`src/rtl/exposure_ctrl_param.sv`:
```
// Erase/expose/read sequencer for a row-readout image sensor.
// Define EXP_CTRL_CONTINUOUS_EN for back-to-back frames while Init stays high.
module exposure_ctrl_param #(
  parameter int ROWS         = 2,
  parameter int EXP_W        = 5,
  parameter int EXP_MIN      = 2,
  parameter int EXP_MAX      = 30,
  parameter int EXP_INIT     = 10,
  parameter int ERASE_CYCLES = 4
) (
  input  logic             Clk,
  input  logic             Reset,
  input  logic             Init,
  input  logic             Exp_increase,
  input  logic             Exp_decrease,
  output logic             Erase,
  output logic             Expose,
  output logic             ADC,
  output logic [ROWS-1:0]  NRE,
  output logic [EXP_W-1:0] Exp_time,
  output logic             Busy,
  output logic             Frame_done
);

  localparam int EC_W  = $clog2(ERASE_CYCLES + 1);
  localparam int CNT_W = (EC_W > EXP_W) ? EC_W : EXP_W;
  localparam int ROW_W = (ROWS > 1) ? $clog2(ROWS) : 1;

  localparam logic [EXP_W-1:0] MAX_V      = EXP_W'(EXP_MAX);
  localparam logic [EXP_W-1:0] MIN_V      = EXP_W'(EXP_MIN);
  localparam logic [EXP_W-1:0] INIT_V     = EXP_W'(EXP_INIT);
  localparam logic [CNT_W-1:0] ERASE_LAST = CNT_W'(ERASE_CYCLES - 1);
  localparam logic [ROW_W-1:0] ROW_LAST   = ROW_W'(ROWS - 1);

  typedef enum logic [1:0] {IDLE, ERASE, EXPOSE, READ} state_t;

  state_t           state;
  logic [CNT_W-1:0] cnt;
  logic [ROW_W-1:0] row;
  logic             phase;
  logic             init_q;
  logic             inc_q;
  logic             dec_q;
  logic             init_rise;
  logic             inc_rise;
  logic             dec_rise;
  logic             restart;

  assign init_rise = Init & ~init_q;
  assign inc_rise  = Exp_increase & ~inc_q;
  assign dec_rise  = Exp_decrease & ~dec_q;

`ifdef EXP_CTRL_CONTINUOUS_EN
  assign restart = Init;
`else
  assign restart = 1'b0;
`endif

  function automatic logic [ROWS-1:0] row_mask(input logic [ROW_W-1:0] r);
    return ~(ROWS'(1) << r);
  endfunction

  // Outputs are registered from the next state, so each strobe
  // lines up exactly with the state it belongs to.
  always_ff @(posedge Clk or negedge Reset) begin
    if (!Reset) begin
      state      <= IDLE;
      cnt        <= '0;
      row        <= '0;
      phase      <= 1'b0;
      init_q     <= 1'b0;
      inc_q      <= 1'b0;
      dec_q      <= 1'b0;
      Exp_time   <= INIT_V;
      Erase      <= 1'b0;
      Expose     <= 1'b0;
      ADC        <= 1'b0;
      NRE        <= '1;
      Busy       <= 1'b0;
      Frame_done <= 1'b0;
    end else begin
      init_q     <= Init;
      inc_q      <= Exp_increase;
      dec_q      <= Exp_decrease;
      Erase      <= 1'b0;
      Expose     <= 1'b0;
      ADC        <= 1'b0;
      NRE        <= '1;
      Frame_done <= 1'b0;

      if (inc_rise && !dec_rise) begin
        if (Exp_time < MAX_V) Exp_time <= Exp_time + 1'b1;
      end else if (dec_rise && !inc_rise) begin
        if (Exp_time > MIN_V) Exp_time <= Exp_time - 1'b1;
      end

      unique case (state)
        IDLE: begin
          if (init_rise) begin
            state <= ERASE;
            cnt   <= ERASE_LAST;
            Erase <= 1'b1;
            Busy  <= 1'b1;
          end
        end
        ERASE: begin
          if (cnt == '0) begin
            state  <= EXPOSE;
            cnt    <= CNT_W'(Exp_time) - 1'b1;
            Expose <= 1'b1;
          end else begin
            cnt   <= cnt - 1'b1;
            Erase <= 1'b1;
          end
        end
        EXPOSE: begin
          if (cnt == '0) begin
            state <= READ;
            row   <= '0;
            phase <= 1'b0;
            NRE   <= row_mask('0);
          end else begin
            cnt    <= cnt - 1'b1;
            Expose <= 1'b1;
          end
        end
        READ: begin
          if (!phase) begin
            phase <= 1'b1;
            ADC   <= 1'b1;
            NRE   <= row_mask(row);
          end else if (row != ROW_LAST) begin
            row   <= row + 1'b1;
            phase <= 1'b0;
            NRE   <= row_mask(row + 1'b1);
          end else begin
            Frame_done <= 1'b1;
            if (restart) begin
              state <= ERASE;
              cnt   <= ERASE_LAST;
              Erase <= 1'b1;
            end else begin
              state <= IDLE;
              Busy  <= 1'b0;
            end
          end
        end
      endcase
    end
  end

endmodule

```
`config.mk`:
```
export PLATFORM = asap7
export DESIGN_NAME = exposure_ctrl_param
export DESIGN_NICKNAME = d
export VERILOG_FILES = /design/src/rtl/exposure_ctrl_param.sv
export SDC_FILE = /design/constraint.sdc
export NUM_CORES = 1
export LEC_CHECK = 0
export BUFFER_PORTS_ARGS = -buffer_cell BUFx3_ASAP7_75t_R
export CAP_MARGIN = 20
export CORE_MARGIN = 1
export CORE_UTILIZATION = 45
export CORNER = BC
export CTS_CLUSTER_DIAMETER = 10
export DETAILED_ROUTE_END_ITERATION = 10
export GPL_TIMING_DRIVEN = 0
export HOLD_SLACK_MARGIN = 6.0
export PLACE_DENSITY = 0.68
export SETUP_SLACK_MARGIN = 5.0
export SLEW_MARGIN = 20
export SYNTH_ARGS = -nofsm -noshare
export SYNTH_HDL_FRONTEND = slang
export SYNTH_SLANG_ARGS = --single-unit
```
`constraint.sdc`:
```
# times in ps, capacitances in fF
create_clock -name Clk -period 160 [get_ports Clk]
set_input_delay 16 -clock Clk [delete_from_list [all_inputs] [get_ports Clk]]
set_output_delay 16 -clock Clk [all_outputs]
set_load 1 [all_outputs]
```
## Word level (Yosys, flattened, before mapping)

Index checks and enable logic that the tools add are counted.

| cells by class | value |
|---|---|
| add/subtract/negate cells | 4 |
| $lt $le $gt $ge | 2 |
| muxes and demuxes | 38 |
| shift operators | 2 |
| reduce and logical (&&, ||, !) cells | 16 |
| bitwise logic cells | 9 |
| equal/unequal tests | 10 |

Operators with widths:

| cell | count |
|---|---|
| 2-to-1 mux 5 bit | 7 |
| 2-to-1 mux 1 bit | 16 |
| case mux 5 bit (3 select lines) | 1 |
| 2-to-1 mux 2 bit | 7 |
| != test 2 bit, second input constant | 6 |
| case mux 1 bit (2 select lines) | 5 |
| subtractor 5 x 1 -> 5 bit, second input constant | 2 |
| AND reduction 3 bit | 3 |
| case mux 2 bit (4 select lines) | 1 |
| nonzero test 2 bit | 4 |
| adder 5 x 1 -> 5 bit, second input constant | 1 |
| greater-than comparator 5 x 2 -> 1 bit, second input constant | 1 |
| zero test 5 bit | 1 |
| less-than comparator 5 bit, second input constant | 1 |
| AND reduction 5 bit | 1 |
| == test 2 bit, second input constant | 2 |
| NOT 1 bit | 4 |
| NOT 2 bit | 2 |
| case mux 2 bit (2 select lines) | 1 |
| AND reduction 4 bit | 1 |
| << shifter 1 x 1 -> 2 bit, first input constant | 2 |
| bitwise AND 1 bit | 3 |
| == test 2 x 1 -> 1 bit, second input constant | 1 |
| logical AND 1 bit | 2 |
| other kinds (5) | 6 |

| storage, ports and cells | value |
|---|---|
| bits in registers | 24 |
| logic and storage cells | 95 |
| bits of input ports | 5 |
| output and inout port bits | 12 |

## Logic depth before layout (Yosys ltp)

Gate-level depths: netlist (run 1).

| depth | value |
|---|---|
| depth in word-level cells | 6 |
| depth in mapped cells | 6 |

## Least setup slack after synthesis (run 1)

No wires, ideal clock.

| timing path | value |
|---|---|
| kind | flip-flop to flip-flop |
| start point | reg Exp_time[3] |
| end point | reg Exp_time[0] |
| arrival | 147.3 ps |
| setup time | 14.7 ps |
| buffers on the path | 1 |
| stages on the path, launching flop included | 6 |
| data required time | 145.3 ps |
| path slack | -1.9 ps |
| cells stage by stage | DFFASRHQNx1 BUFx3 OA211x2 AO221x1 NAND2x1 XNOR2x2 |

| on the way | value |
|---|---|
| cells in the longest elaborated chain, start to end | 3 |

Ends and longest elaborated chain:

| item | RTL line | source |
|---|---|---|
| start: declaration | 20 | `output logic [EXP_W-1:0] Exp_time,` |
| start signal: assignment | 92 | `if (Exp_time < MAX_V) Exp_time <= Exp_time + 1'b1;` |
| start signal: assignment | 94 | `if (Exp_time > MIN_V) Exp_time <= Exp_time - 1'b1;` |
| less-than comparator 5 bit / greater-than comparator 5 x 2 -> 1 bit (equally long branches) | 92, 94 |  |
| != test 2 x 1 -> 1 bit (no line) / nonzero test 2 bit (equally long branches) | - |  |
| AND reduction 3 bit (no line) * | - |  |

Mark *: on every way between the ends. The rest lies on a longest branch, timed or not.
A chain may end at the register's enable or synchronous reset.

## Final worst setup path (run 1)

| timing path | value |
|---|---|
| start point | reg Exp_time[2] |
| end point | reg Exp_time[3] |

| on the way | value |
|---|---|
| cells in the longest elaborated chain, start to end | 4 |

Ends and longest elaborated chain:

| item | RTL line | source |
|---|---|---|
| subtractor 5 x 1 -> 5 bit | 94 |  |
| 2-to-1 mux 5 bit | 94 |  |
| 2-to-1 mux 5 bit | 93 | `end else if (dec_rise && !inc_rise) begin` |
| 2-to-1 mux 5 bit | 91 | `if (inc_rise && !dec_rise) begin` |

Parallel ways exist; a longest one is shown, timed or not. The select of a mux whose other input is x is not followed.

==> impl_metrics.sql, run 1 <==
INSERT INTO impl_metrics (metric_group, metric, value, unit) VALUES
('outcome', 'status', 'finished with violations', ''),
('pwr', 'clockPowerShare', '0.059', ''),
('floorplan', 'die_h', '8.84', 'um'),
('floorplan', 'floorplan.initialDensity', '0.458', ''),
('pwr', 'total_switching_power', '0.582', 'mW'),
('setup_path', 'worstSetupStartpointType', 'flip-flop', ''),
('setup_path', 'arrival', '190', 'ps'),
('routing', 'drt_pass_1_iters', '4', ''),
('floorplan', 'design.portCount', '17', ''),
('clock_tree', 'worst_skew_late_latency', '35', 'ps'),
('routing', 'drc_errors', '0', ''),
('clock_tree', 'tritoncts_num_sinks', '24', ''),
('routing', 'wl_per_cell', '1.48', 'um'),
('outcome', 'violations', 'setup timing', ''),
('cells_and_area', 'area_growth_syn_to_layout', '33.9', '%'),
('timing', 'number_of_max_slew_violations_in_the_final_report', '0', ''),
('routing', 'route.m4.wl', '39', 'um'),
('job', 'max_cap_viol_count', '0', ''),
('floorplan', 'row_count', '25', ''),
('synthesis', 'seq_area_frac_synth', '0.432', ''),
('cells_and_area', 'post-route-util', '0.614', ''),
('cells_and_area', 'n_fill_cell', '259', ''),
('pwr', 'total_power', '1.51', 'mW'),
('cells_and_area', 'antenna_cells', '0', ''),
('setup_path', 'highest_net_fanout_along_the_worst_path', '5', ''),
('synthesis', 'cells_after_synth', '142', ''),
('synthesis', 'synth_seq_cells', '24', ''),
('timing', 'worst_slack', '-7.36', 'ps'),
('timing', 'setup_viol_count_final', '7', ''),
('routing', 'detailedRoute.firstIterationViolations', '23', ''),
('timing', 'unrepaired_setup_endpoints_after_global_routing', 'yes', ''),
('global_routing', 'globalRouteTotalUtil', '0.0636', ''),
('cells_and_area', 'fraction_of_layout_instances_using_a_drive_strength_above_1', '0.409', ''),
('pwr', 'power_switching_share', '0.385', ''),
('placement', 'finalWeightedCongestion', '0.506', ''),
('routing', 'vias', '1591', ''),
('floorplan', 'die_width', '8.84', 'um'),
('timing', 'timing.clock.skew', '3.68', 'ps'),
('setup_path', 'timing.critical_path.required', '182', 'ps'),
('setup_path', 'end_of_the_worst_register_to_register_path', 'Exp_time[3]$_DFFE_PN1P_', ''),
('global_routing', 'grt_pass1_vias', '1533', ''),
('setup_path', 'critPathCapture', 'Exp_time[3]$_DFFE_PN1P_', ''),
('pwr', 'vdd_ir_drop_max', '8.46', 'mV'),
('placement', 'place.detailed.hpwl', '275', 'um'),
('pwr', 'static-leakage-power', '15.0', 'nW'),
('routing', 'm2_length', '123', 'um'),
('global_routing', 'grt_pass1_wl', '644', 'um'),
('pwr', 'internal_power', '0.928', 'mW'),
('pwr', 'power.density', '53600', 'nW/um2'),
('clock_tree', 'cts_tree', 'done', ''),
('clock_tree', 'cts_max_level', '1', ''),
('clock_tree', 'number_of_buffers_inserted_during_clock_tree_synthesis', '3', ''),
('setup_path', 'r2r_setup_slack', '-7', 'ps'),
('setup_path', 'r2r_cells', '4', ''),
('timing', 'finalHoldViolations', '0', ''),
('global_routing', 'gr-total-overflow', '0', ''),
('pwr', 'p_seq_frac', '0.265', ''),
('cells_and_area', 'finish.net_count', '222', ''),
('worst_hold_path', 'holdCritPathClass', 'primary input to asynchronous set/reset pin', ''),
('timing', 'slew_headroom', '0.744', ''),
('setup_path', 'critical_path_class', 'flip-flop to flip-flop', ''),
('synthesis', 'synth_warnings', '1', ''),
('timing', 'timing_worst_slew_pin_value', '81.9', 'ps'),
('routing', 'detail_route.vias_per_cell', '6.00', ''),
('floorplan', 'die-area', '78.1', 'um2'),
('timing', 'fmax', '5980', 'MHz'),
('placement', 'buffer_ports.inserted', '16', ''),
('clock_tree', 'path_clk_slew', '28', 'ps'),
('synthesis', 'synth.distinct_cells', '36', ''),
('routing', 'routed_m3_length', '219', 'um'),
('synthesis', 'post_synth_instance_area', '21.1', 'um2'),
('setup_path', 'worst_setup_path_startpoint', 'Exp_time[2]$_DFFE_PN0P_', ''),
('timing', 'finalCriticalPeriod', '167', 'ps'),
('pwr', 'power.combinational.fraction', '0.675', ''),
('routing', 'detail_route.wirelength', '391', 'um'),
('timing', 'layout_worst_path_cycle_share', '1.05', ''),
('clock_tree', 'cts-root-to-sink-buffers', '2', ''),
('clock_tree', 'clock_tree.root_cell', 'BUFx2', ''),
('routing', 'drt.antenna.violating_nets', '0', ''),
('global_routing', 'grt_max_degree', '25', ''),
('synthesis', 'synthesis.area_per_instance', '0.148', 'um2'),
('setup_path', 'reg2reg_from', 'Exp_time[2]$_DFFE_PN0P_', ''),
('setup_path', 'kind_of_end_point_of_the_critical_path', 'flip-flop', ''),
('floorplan', 'placeableCoreArea', '45.9', 'um2');
## cell type report
class / instances / area, um2 / share of cell area
well taps: 50 / 1.46 / 0.0517
multi-input cells: 90 / 10.3 / 0.367
repair buffers: 47 / 4.24 / 0.151
tie cells: 24 / 1.05 / 0.0372
plain buffers: 7 / 0.846 / 0.0300
inverters: 20 / 0.933 / 0.0331
clock buffers: 3 / 0.219 / 0.00776
flip-flops and latches: 24 / 9.10 / 0.323
## cells by family after synthesis
family                    share of synthesized area
AOI/OAI and AO/OA                             0.219
xor gates and xnor gates                     0.0859
buffers and inverters                        0.0783
DFF                                           0.432
other                                       0.00208
and+or+nand+nor                               0.183
## worst min-delay path by stage
stage                  from                 endpoint  slack [ps]  cells past startpoint
3_3_place_gp   Exp_decrease          dec_q$_DFF_PN0_          18                      1
2_1_floorplan         Reset  Exp_time[1]$_DFFE_PN1P_         -10                      0
5_1_grt               Reset         init_q$_DFF_PN0_          10                      3
3_5_place_dp           Init         init_q$_DFF_PN0_          18                      1
6_report              Reset         Expose$_DFF_PN0_          11                      3
4_1_cts               Reset         Expose$_DFF_PN0_          11                      3
## through the flow
stage	std cells	hold slack [ps]	setup TNS (ps)	setup WS, ps	instance area (um2)
finish	265	10.8	-27.3	-7.36	28.2
global placement	231	18.0	-28.6	-7.12	24.9
floorplan	165	-9.79	-2.47	-1.51	22.1
CTS	265	10.9	-21.5	-6.09	28.1
global route	265	10.3	-60.6	-10.1	28.2
detailed placement	231	18.1	-33.8	-8.09	24.9
## what timing repair did
item / 4_1_cts / 5_1_grt
hold buffers: 11 / 0
endpoints found under the hold margin: 29 / 0
pin swaps: 16 / 7
setup buffers: 20 / 0
endpoints found under the setup margin: 11 / 14
resized for setup: 12 / 4
## routing by layer
metal / track usage / part of all wire
M2: 0.116 / 0.31
M3: 0.150 / 0.56
M4: 0.0202 / 0.10
M5: 0.0179 / 0.023
M6: 0 / 0
M7: 0 / 0
## cell usage after synthesis (all sizes together)
| master | number | share of area |
|---|---|---|
| NAND3 | 1 | 0.0076 |
| TIEHI | 1 | 0.0021 |
| OR4 | 3 | 0.015 |
| AND3 | 7 | 0.029 |
| OA211 | 3 | 0.017 |
| DFFASRHQN | 24 | 0.43 |
| NOR2 | 2 | 0.0083 |
| OR2 | 2 | 0.0083 |
| AO21 | 12 | 0.051 |
| OR3 | 6 | 0.026 |
| NOR3 | 1 | 0.0076 |
| AOI211 | 1 | 0.0083 |
| AO32 | 7 | 0.039 |
| OAI21 | 5 | 0.028 |
| AO221 | 1 | 0.0069 |
| NAND2 | 9 | 0.037 |
| XOR2 | 2 | 0.015 |
| BUF | 7 | 0.035 |
| AO31 | 1 | 0.011 |
| AOI22 | 1 | 0.0069 |
| OA21 | 2 | 0.0097 |
| AND4 | 2 | 0.0097 |
| XNOR2 | 9 | 0.071 |
| AND5 | 1 | 0.014 |
| AO22 | 4 | 0.026 |
| AND2 | 5 | 0.021 |
| AOI21 | 3 | 0.017 |
| INV | 20 | 0.043 |
## sequential cells by signal (all words and copies together), names as in the netlist
name / cells
inc_q: 1
NRE: 2
state: 2
cnt: 5
Exp_time: 5
phase: 1
Busy: 1
Frame_done: 1
row: 1
Expose: 1
ADC: 1
init_q: 1
dec_q: 1
Erase: 1
## power by group through the flow
stage / Combinational [mW] / Clock (mW) / Sequential (mW)
3_3_place_gp: 0.816 / 0 / 0.417
6_report: 1.02 / 0.0894 / 0.401
3_5_place_dp: 0.824 / 0 / 0.419
2_1_floorplan: 0.690 / 0 / 0.410
4_1_cts: 1.01 / 0.0923 / 0.401
5_1_grt: 1.06 / 0.0991 / 0.406
## worst max-delay path, stage by stage, from the launching register on
cell	delay [ps]
DFFASRHQNx1	55
OA211x2	33
AO221x2	29
AO32x1	26
AOI22x1	11
## placed cells by master (no fill, tap or decap), drive strengths merged, types with 2 or more instances in the layout
| cell | n |
|---|---|
| AND2 | 5 |
| AND3 | 7 |
| AND4 | 2 |
| AO21 | 12 |
| AO22 | 4 |
| AO32 | 7 |
| AOI21 | 3 |
| BUF | 57 |
| DFFASRHQN | 24 |
| INV | 20 |
| NAND2 | 9 |
| NOR2 | 2 |
| OA21 | 2 |
| OA211 | 3 |
| OAI21 | 5 |
| OR2 | 2 |
| OR3 | 6 |
| OR4 | 3 |
| TIEHI | 24 |
| XNOR2 | 9 |
| XOR2 | 2 |
No activity file was read; power rests on OpenSTA's default activity.
==> run 2, diff against run 1 <==
==> constraint.sdc (replaced) <==
# times in ps, capacitances in fF
create_clock -name Clk -period 160 [get_ports Clk]
set_input_delay 16 -clock Clk [delete_from_list [all_inputs] [get_ports Clk]]
set_output_delay 16 -clock Clk [all_outputs]
set_load 10 [all_outputs]
==> impl_metrics.sql, run 2 (synthesis results as in run 1) <==
INSERT INTO impl_metrics (metric_group, metric, value, unit) VALUES
('floorplan', 'design.portCount', '17', ''),
('setup_path', 'highest_net_fanout_along_the_worst_path', '5', ''),
('floorplan', 'placeableCoreArea', '45.9', 'um2'),
('outcome', 'violations', 'setup timing', ''),
('timing', 'layout_worst_path_cycle_share', '1.06', ''),
('setup_path', 'kind_of_end_point_of_the_critical_path', 'flip-flop', ''),
('timing', 'setup_total_negative_slack', '-45.7', 'ps'),
('timing', 'finalCriticalPeriod', '170', 'ps'),
('clock_tree', 'cts_max_level', '1', ''),
('pwr', 'p_seq_frac', '0.228', ''),
('outcome', 'status', 'finished with violations', ''),
('timing', 'number_of_max_slew_violations_in_the_final_report', '0', ''),
('floorplan', 'floorplan.initialDensity', '0.458', ''),
('global_routing', 'grt_pass1_vias', '1459', ''),
('cells_and_area', 'fraction_of_layout_instances_using_a_drive_strength_above_1', '0.424', ''),
('timing', 'slew_headroom', '0.743', ''),
('routing', 'detailedRoute.firstIterationViolations', '25', ''),
('global_routing', 'grt_max_degree', '25', ''),
('setup_path', 'timing.critical_path.required', '183', 'ps'),
('routing', 'drt.antenna.violating_nets', '0', ''),
('placement', 'place.detailed.hpwl', '266', 'um'),
('setup_path', 'critPathBufInv', '1', ''),
('clock_tree', 'cts_tree', 'done', ''),
('cells_and_area', 'finish.net_count', '223', ''),
('global_routing', 'globalRouteTotalUtil', '0.0625', ''),
('floorplan', 'die-area', '78.1', 'um2'),
('setup_path', 'worstSetupStartpointType', 'flip-flop', ''),
('clock_tree', 'clock_tree.root_cell', 'BUFx2', ''),
('cells_and_area', 'mostFrequentLayoutCells', 'BUFx3, DFFASRHQNx1, TIEHIx1', ''),
('routing', 'wl_per_cell', '1.44', 'um'),
('global_routing', 'gr-total-overflow', '0', ''),
('floorplan', 'die_width', '8.84', 'um'),
('cells_and_area', 'area_growth_syn_to_layout', '37.4', '%'),
('setup_path', 'cp_cell_sequence', 'BUFx3, OA211x2, AO221x2, AO32x1, AOI22x1', ''),
('setup_path', 'arrival', '193', 'ps'),
('pwr', 'total_power', '1.76', 'mW'),
('routing', 'drc_errors', '0', ''),
('timing', 'setup_viol_count_final', '7', ''),
('routing', 'detail_route.wirelength', '384', 'um'),
('timing', 'worst_slack', '-9.79', 'ps'),
('timing', 'timing_worst_slew_pin_value', '82.3', 'ps'),
('timing', 'fmax', '5890', 'MHz'),
('clock_tree', 'worst_skew_late_latency', '36', 'ps'),
('cells_and_area', 'antenna_cells', '0', ''),
('floorplan', 'row_count', '25', ''),
('placement', 'post-place-ws', '-11.5', 'ps'),
('floorplan', 'die_h', '8.84', 'um'),
('routing', 'drt_pass_1_iters', '4', ''),
('placement', 'buffer_ports.inserted', '16', ''),
('setup_path', 'critical_path_class', 'flip-flop to flip-flop', ''),
('setup_path', 'cp_top_family', 'compound AO/OA/AOI/OAI gates', ''),
('pwr', 'power.combinational.fraction', '0.703', ''),
('clock_tree', 'number_of_buffers_inserted_during_clock_tree_synthesis', '3', ''),
('job', 'max_cap_viol_count', '0', ''),
('cells_and_area', 'final_common_cell', 'BUFx3', ''),
('global_routing', 'grt_pass1_wl', '638', 'um'),
('pwr', 'total_switching_power', '0.752', 'mW'),
('pwr', 'power.density', '60900', 'nW/um2'),
('clock_tree', 'tritoncts_num_sinks', '24', ''),
('timing', 'unrepaired_setup_endpoints_after_global_routing', 'yes', ''),
('setup_path', 'critical_path.max_stage_delay', '47', 'ps'),
('pwr', 'static-leakage-power', '15.7', 'nW'),
('cells_and_area', 'n_fill_cell', '247', ''),
('timing', 'finalHoldViolations', '0', ''),
('timing', 'holdWs', '8.75', 'ps'),
('pwr', 'internal_power', '1.01', 'mW'),
('routing', 'vias', '1556', ''),
('worst_hold_path', 'holdCritPathClass', 'primary input to asynchronous set/reset pin', ''),
('clock_tree', 'path_clk_slew', '30', 'ps'),
('pwr', 'clockPowerShare', '0.069', ''),
('cells_and_area', 'layout.cell_area.non_filler', '28.9', 'um2'),
('setup_path', 'timing.critical_path.slowest_stage_cell', 'DFFASRHQNx1', ''),
('timing', 'timing.clock.skew', '3.41', 'ps'),
('pwr', 'power_switching_share', '0.427', ''),
('placement', 'post_dp_cell_area', '25.0', 'um2'),
('routing', 'detail_route.vias_per_cell', '5.83', ''),
('placement', 'finalWeightedCongestion', '0.487', ''),
('cells_and_area', 'layout_top_registers', 'Exp_time: 5 flops, cnt: 5 flops', ''),
('pwr', 'vdd_ir_drop_max', '9.43', 'mV'),
('clock_tree', 'cts-root-to-sink-buffers', '2', '');
## run 2: cell types whose count changed in the layout (fill, tap and decap cells not counted), sizes merged
cell	before	now
BUF	57	59
## run 2: timing repair
| item | 4_1_cts | 5_1_grt |
|---|---|---|
| pin swaps | 12 | 13 |
| setup buffers | 15 | 5 |
| cloned | 1 | 0 |
| hold endpoints to repair | 29 | 0 |
| endpoints found under the setup margin | 14 | 15 |
| hold buffers | 11 | 0 |
| gates resized for setup | 12 | 10 |
## run 2: final timing paths
check | start | to | slack (ps) | depth (start not counted)
min | Reset | Expose$_DFF_PN0_ | 9 | 3
min reg2reg | Busy$_DFFE_PN0P_ | Busy$_DFFE_PN0P_ | 47 | 2
max reg2reg | Exp_time[1]$_DFFE_PN1P_ | Exp_time[3]$_DFFE_PN1P_ | -10 | 5
max in group asynchronous | Reset | Exp_time[3]$_DFFE_PN1P_ | 108 | 3
max | Exp_time[1]$_DFFE_PN1P_ | Exp_time[3]$_DFFE_PN1P_ | -10 | 5
min in group Clk | Exp_decrease | dec_q$_DFF_PN0_ | 13 | 4
## run 2: worst min-delay path, stage by stage
cell and delay (ps):
BUFx2 10, BUFx3 11, BUFx2 38
## run 2: power by group through the flow
stage | clock network (mW) | logic, mW | registers, mW
2_1_floorplan | 0 | 0.851 | 0.412
3_3_place_gp | 0 | 0.980 | 0.419
3_5_place_dp | 0 | 0.986 | 0.422
4_1_cts | 0.125 | 1.16 | 0.404
5_1_grt | 0.131 | 1.28 | 0.405
6_report | 0.122 | 1.24 | 0.401
## run 2: metal layers
metal | GRT usage | part of all wire | up-vias | routed length (um)
M1 | - | - | 611 | -
M7 | 0 | 0 | - | 0
M4 | 0.0197 | 0.094 | 8 | 36
M5 | 0.0156 | 0.013 | 0 | 5
M6 | 0 | 0 | 0 | 0
M3 | 0.142 | 0.57 | 78 | 217
M2 | 0.122 | 0.32 | 859 | 124
## run 2: layout make-up
class / count / area, um2 / share of cell area
multi-input cells: 90 / 10.4 / 0.358
well taps: 50 / 1.46 / 0.0504
flip-flops and latches: 24 / 9.10 / 0.315
inverters: 20 / 0.991 / 0.0343
tie cells: 24 / 1.05 / 0.0363
repair buffers: 48 / 4.74 / 0.164
clock buffers: 4 / 0.394 / 0.0136
plain buffers: 7 / 0.846 / 0.0292
## run 2: through the flow
stage	util	cells
2_1_floorplan	-	165
3_3_place_gp	0.545	231
3_5_place_dp	0.545	231
4_1_cts	0.611	262
5_1_grt	0.630	267
6_report	0.630	267
==> run 3, diff against run 2 <==
--- a/config.mk
+++ b/config.mk
@@ -7,14 +7,16 @@
 export LEC_CHECK = 0
 export BUFFER_PORTS_ARGS = -buffer_cell BUFx3_ASAP7_75t_R
 export CAP_MARGIN = 20
+export CELL_PAD_IN_SITES_DETAIL_PLACEMENT = 0
+export CELL_PAD_IN_SITES_GLOBAL_PLACEMENT = 1
 export CORE_MARGIN = 1
-export CORE_UTILIZATION = 45
+export CORE_UTILIZATION = 43
 export CORNER = BC
 export CTS_CLUSTER_DIAMETER = 10
 export DETAILED_ROUTE_END_ITERATION = 10
 export GPL_TIMING_DRIVEN = 0
 export HOLD_SLACK_MARGIN = 6.0
-export PLACE_DENSITY = 0.68
+export PLACE_DENSITY_LB_ADDON = 0.1
 export SETUP_SLACK_MARGIN = 5.0
 export SLEW_MARGIN = 20
 export SYNTH_ARGS = -nofsm -noshare
==> impl_metrics.sql, run 3 (synthesis results as in run 1) <==
INSERT INTO impl_metrics (metric_group, metric, value, unit) VALUES
('setup_path', 'timing.critical_path.required', '183', 'ps'),
('setup_path', 'timing.critical_path.slowest_stage_cell', 'DFFASRHQNx1', ''),
('cells_and_area', 'antenna_cells', '0', ''),
('clock_tree', 'clock_tree.root_cell', 'BUFx2', ''),
('pwr', 'total_power', '1.66', 'mW'),
('timing', 'setup_total_negative_slack', '-57.6', 'ps'),
('pwr', 'vdd_ir_drop_max', '7.66', 'mV'),
('floorplan', 'row_count', '25', ''),
('placement', 'placed_cells_incl_taps', '231', ''),
('setup_path', 'cp_cell_sequence', 'OA211x2, AO221x2, AO32x1, AOI22x1', ''),
('cells_and_area', 'multi_input_comb_area', '10.3', 'um2'),
('setup_path', 'arrival', '193', 'ps'),
('global_routing', 'globalRouteTotalUtil', '0.0614', ''),
('routing', 'detail_route.wirelength', '375', 'um'),
('routing', 'drt.antenna.violating_nets', '0', ''),
('setup_path', 'cp_top_family', 'compound AO/OA/AOI/OAI gates', ''),
('setup_path', 'highest_net_fanout_along_the_worst_path', '5', ''),
('cells_and_area', 'area_growth_syn_to_layout', '32.9', '%'),
('global_routing', 'grt_pass1_wl', '633', 'um'),
('placement', 'post-place-ws', '-10.0', 'ps'),
('routing', 'detail_route.vias_per_cell', '5.75', ''),
('routing', 'detailedRoute.firstIterationViolations', '26', ''),
('setup_path', 'worstSetupStartpointType', 'flip-flop', ''),
('timing', 'finalCriticalPeriod', '170', 'ps'),
('global_routing', 'grt_pass1_vias', '1404', ''),
('cells_and_area', 'final_common_cell', 'BUFx3', ''),
('cells_and_area', 'sequential_cell_area', '9.10', 'um2'),
('timing', 'layout_worst_path_cycle_share', '1.06', ''),
('routing', 'drt_pass_1_iters', '3', ''),
('setup_path', 'kind_of_end_point_of_the_critical_path', 'flip-flop', ''),
('outcome', 'violations', 'setup timing', ''),
('timing', 'timing_worst_slew_pin_value', '83.5', 'ps'),
('pwr', 'static-leakage-power', '14.7', 'nW'),
('floorplan', 'floorplan.initialDensity', '0.448', ''),
('placement', 'buffer_ports.inserted', '16', ''),
('global_routing', 'gr-total-overflow', '0', ''),
('setup_path', 'critical_path_class', 'flip-flop to flip-flop', ''),
('floorplan', 'die_width', '9.00', 'um'),
('cells_and_area', 'n_fill_cell', '260', ''),
('placement', 'finalWeightedCongestion', '0.494', ''),
('worst_hold_path', 'holdCritPathClass', 'primary input to asynchronous set/reset pin', ''),
('timing', 'setup_viol_count_final', '9', ''),
('floorplan', 'die_h', '9.00', 'um'),
('routing', 'vias', '1512', ''),
('cells_and_area', 'fraction_of_layout_instances_using_a_drive_strength_above_1', '0.408', ''),
('cells_and_area', 'stdcell_count', '263', ''),
('timing', 'timing.clock.skew', '3.43', 'ps'),
('clock_tree', 'path_clk_slew', '29', 'ps'),
('floorplan', 'die-area', '80.9', 'um2'),
('floorplan', 'design.portCount', '17', ''),
('routing', 'drc_errors', '0', ''),
('timing', 'fmax', '5880', 'MHz'),
('clock_tree', 'tritoncts_num_sinks', '24', ''),
('floorplan', 'placeableCoreArea', '47.0', 'um2'),
('global_routing', 'grt_max_degree', '25', ''),
('job', 'max_cap_viol_count', '0', ''),
('timing', 'finalHoldViolations', '0', ''),
('timing', 'number_of_max_slew_violations_in_the_final_report', '0', ''),
('outcome', 'status', 'finished with violations', ''),
('placement', 'place.detailed.hpwl', '269', 'um'),
('timing', 'worst_slack', '-10.1', 'ps'),
('clock_tree', 'number_of_buffers_inserted_during_clock_tree_synthesis', '3', ''),
('clock_tree', 'cts_max_level', '1', ''),
('setup_path', 'critical_path.max_stage_delay', '57', 'ps'),
('setup_path', 'critPathBufInv', '0', ''),
('timing', 'holdWs', '10.3', 'ps'),
('clock_tree', 'worst_skew_late_latency', '36', 'ps'),
('clock_tree', 'cts_tree', 'done', ''),
('clock_tree', 'cts-root-to-sink-buffers', '2', ''),
('timing', 'slew_headroom', '0.739', ''),
('timing', 'unrepaired_setup_endpoints_after_global_routing', 'yes', ''),
('pwr', 'power.density', '59500', 'nW/um2'),
('cells_and_area', 'mostFrequentLayoutCells', 'BUFx3, DFFASRHQNx1, TIEHIx1', ''),
('routing', 'wl_per_cell', '1.43', 'um'),
('cells_and_area', 'layout_top_registers', 'Exp_time: 5 flops, cnt: 5 flops', ''),
('cells_and_area', 'finish.net_count', '219', '');
run 3: changes by cell type in the layout (fill, tap and decap cells not counted), sizes merged:
| cell | before | now |
|---|---|---|
| BUF | 59 | 55 |
run 3: path summary, 6_finish.rpt:
| path | endpoint | startpoint | slack [ps] | cells past startpoint |
|---|---|---|---|---|
| worst max-delay path | Exp_time[3]$_DFFE_PN1P_ | Exp_time[2]$_DFFE_PN0P_ | -10 | 4 |
| worst min-delay path | ADC$_DFF_PN0_ | Reset | 10 | 3 |
| worst max register to register | Exp_time[3]$_DFFE_PN1P_ | Exp_time[2]$_DFFE_PN0P_ | -10 | 4 |
| worst min register to register | Busy$_DFFE_PN0P_ | Busy$_DFFE_PN0P_ | 47 | 2 |
| max in group asynchronous | Exp_time[1]$_DFFE_PN1P_ | Reset | 107 | 3 |
| min in group Clk | dec_q$_DFF_PN0_ | Exp_decrease | 13 | 4 |
run 3: final cells by class:
| type | instances | area share |
|---|---|---|
| plain buffers | 7 | 0.0292 |
| clock buffers | 4 | 0.0141 |
| inverters | 20 | 0.0339 |
| multi-input cells | 90 | 0.368 |
| flip-flops and latches | 24 | 0.325 |
| well taps | 50 | 0.0521 |
| tie cells | 24 | 0.0375 |
| repair buffers | 44 | 0.140 |
run 3: what timing repair did:
action / in CTS / in global routing
hold buffers: 11 / 0
gates resized for setup: 6 / 6
pin swaps: 13 / 12
endpoints found under the setup margin: 12 / 19
cloned: 1 / 0
setup buffers: 14 / 2
endpoints found under the hold margin: 29 / 0
run 3: power breakdown:
part	switching, mW	internal (mW)	total [mW]
clock	0.0678	0.0538	0.122
combinational	0.583	0.551	1.13
sequential	0.0730	0.335	0.408
run 3: per-layer routing:
layer | wire length, um | GRT usage
M3 | 201 | 0.138
M7 | 0 | 0
M4 | 38 | 0.0184
M5 | 6 | 0.0148
M2 | 128 | 0.124
M6 | 0 | 0
run 3: tightest hold or removal path, cell delays in order:
cell and delay (ps):
BUFx2 10, BUFx3 11, BUFx2 38
run 3: through the flow:
| stage | area (um2) | util |
|---|---|---|
| 4_1_cts | 27.7 | 0.588 |
| 3_5_place_dp | 25.0 | 0.532 |
| 3_3_place_gp | 25.0 | 0.532 |
| 2_1_floorplan | 22.2 | - |
| 6_report | 28.0 | 0.595 |
| 5_1_grt | 28.0 | 0.595 |
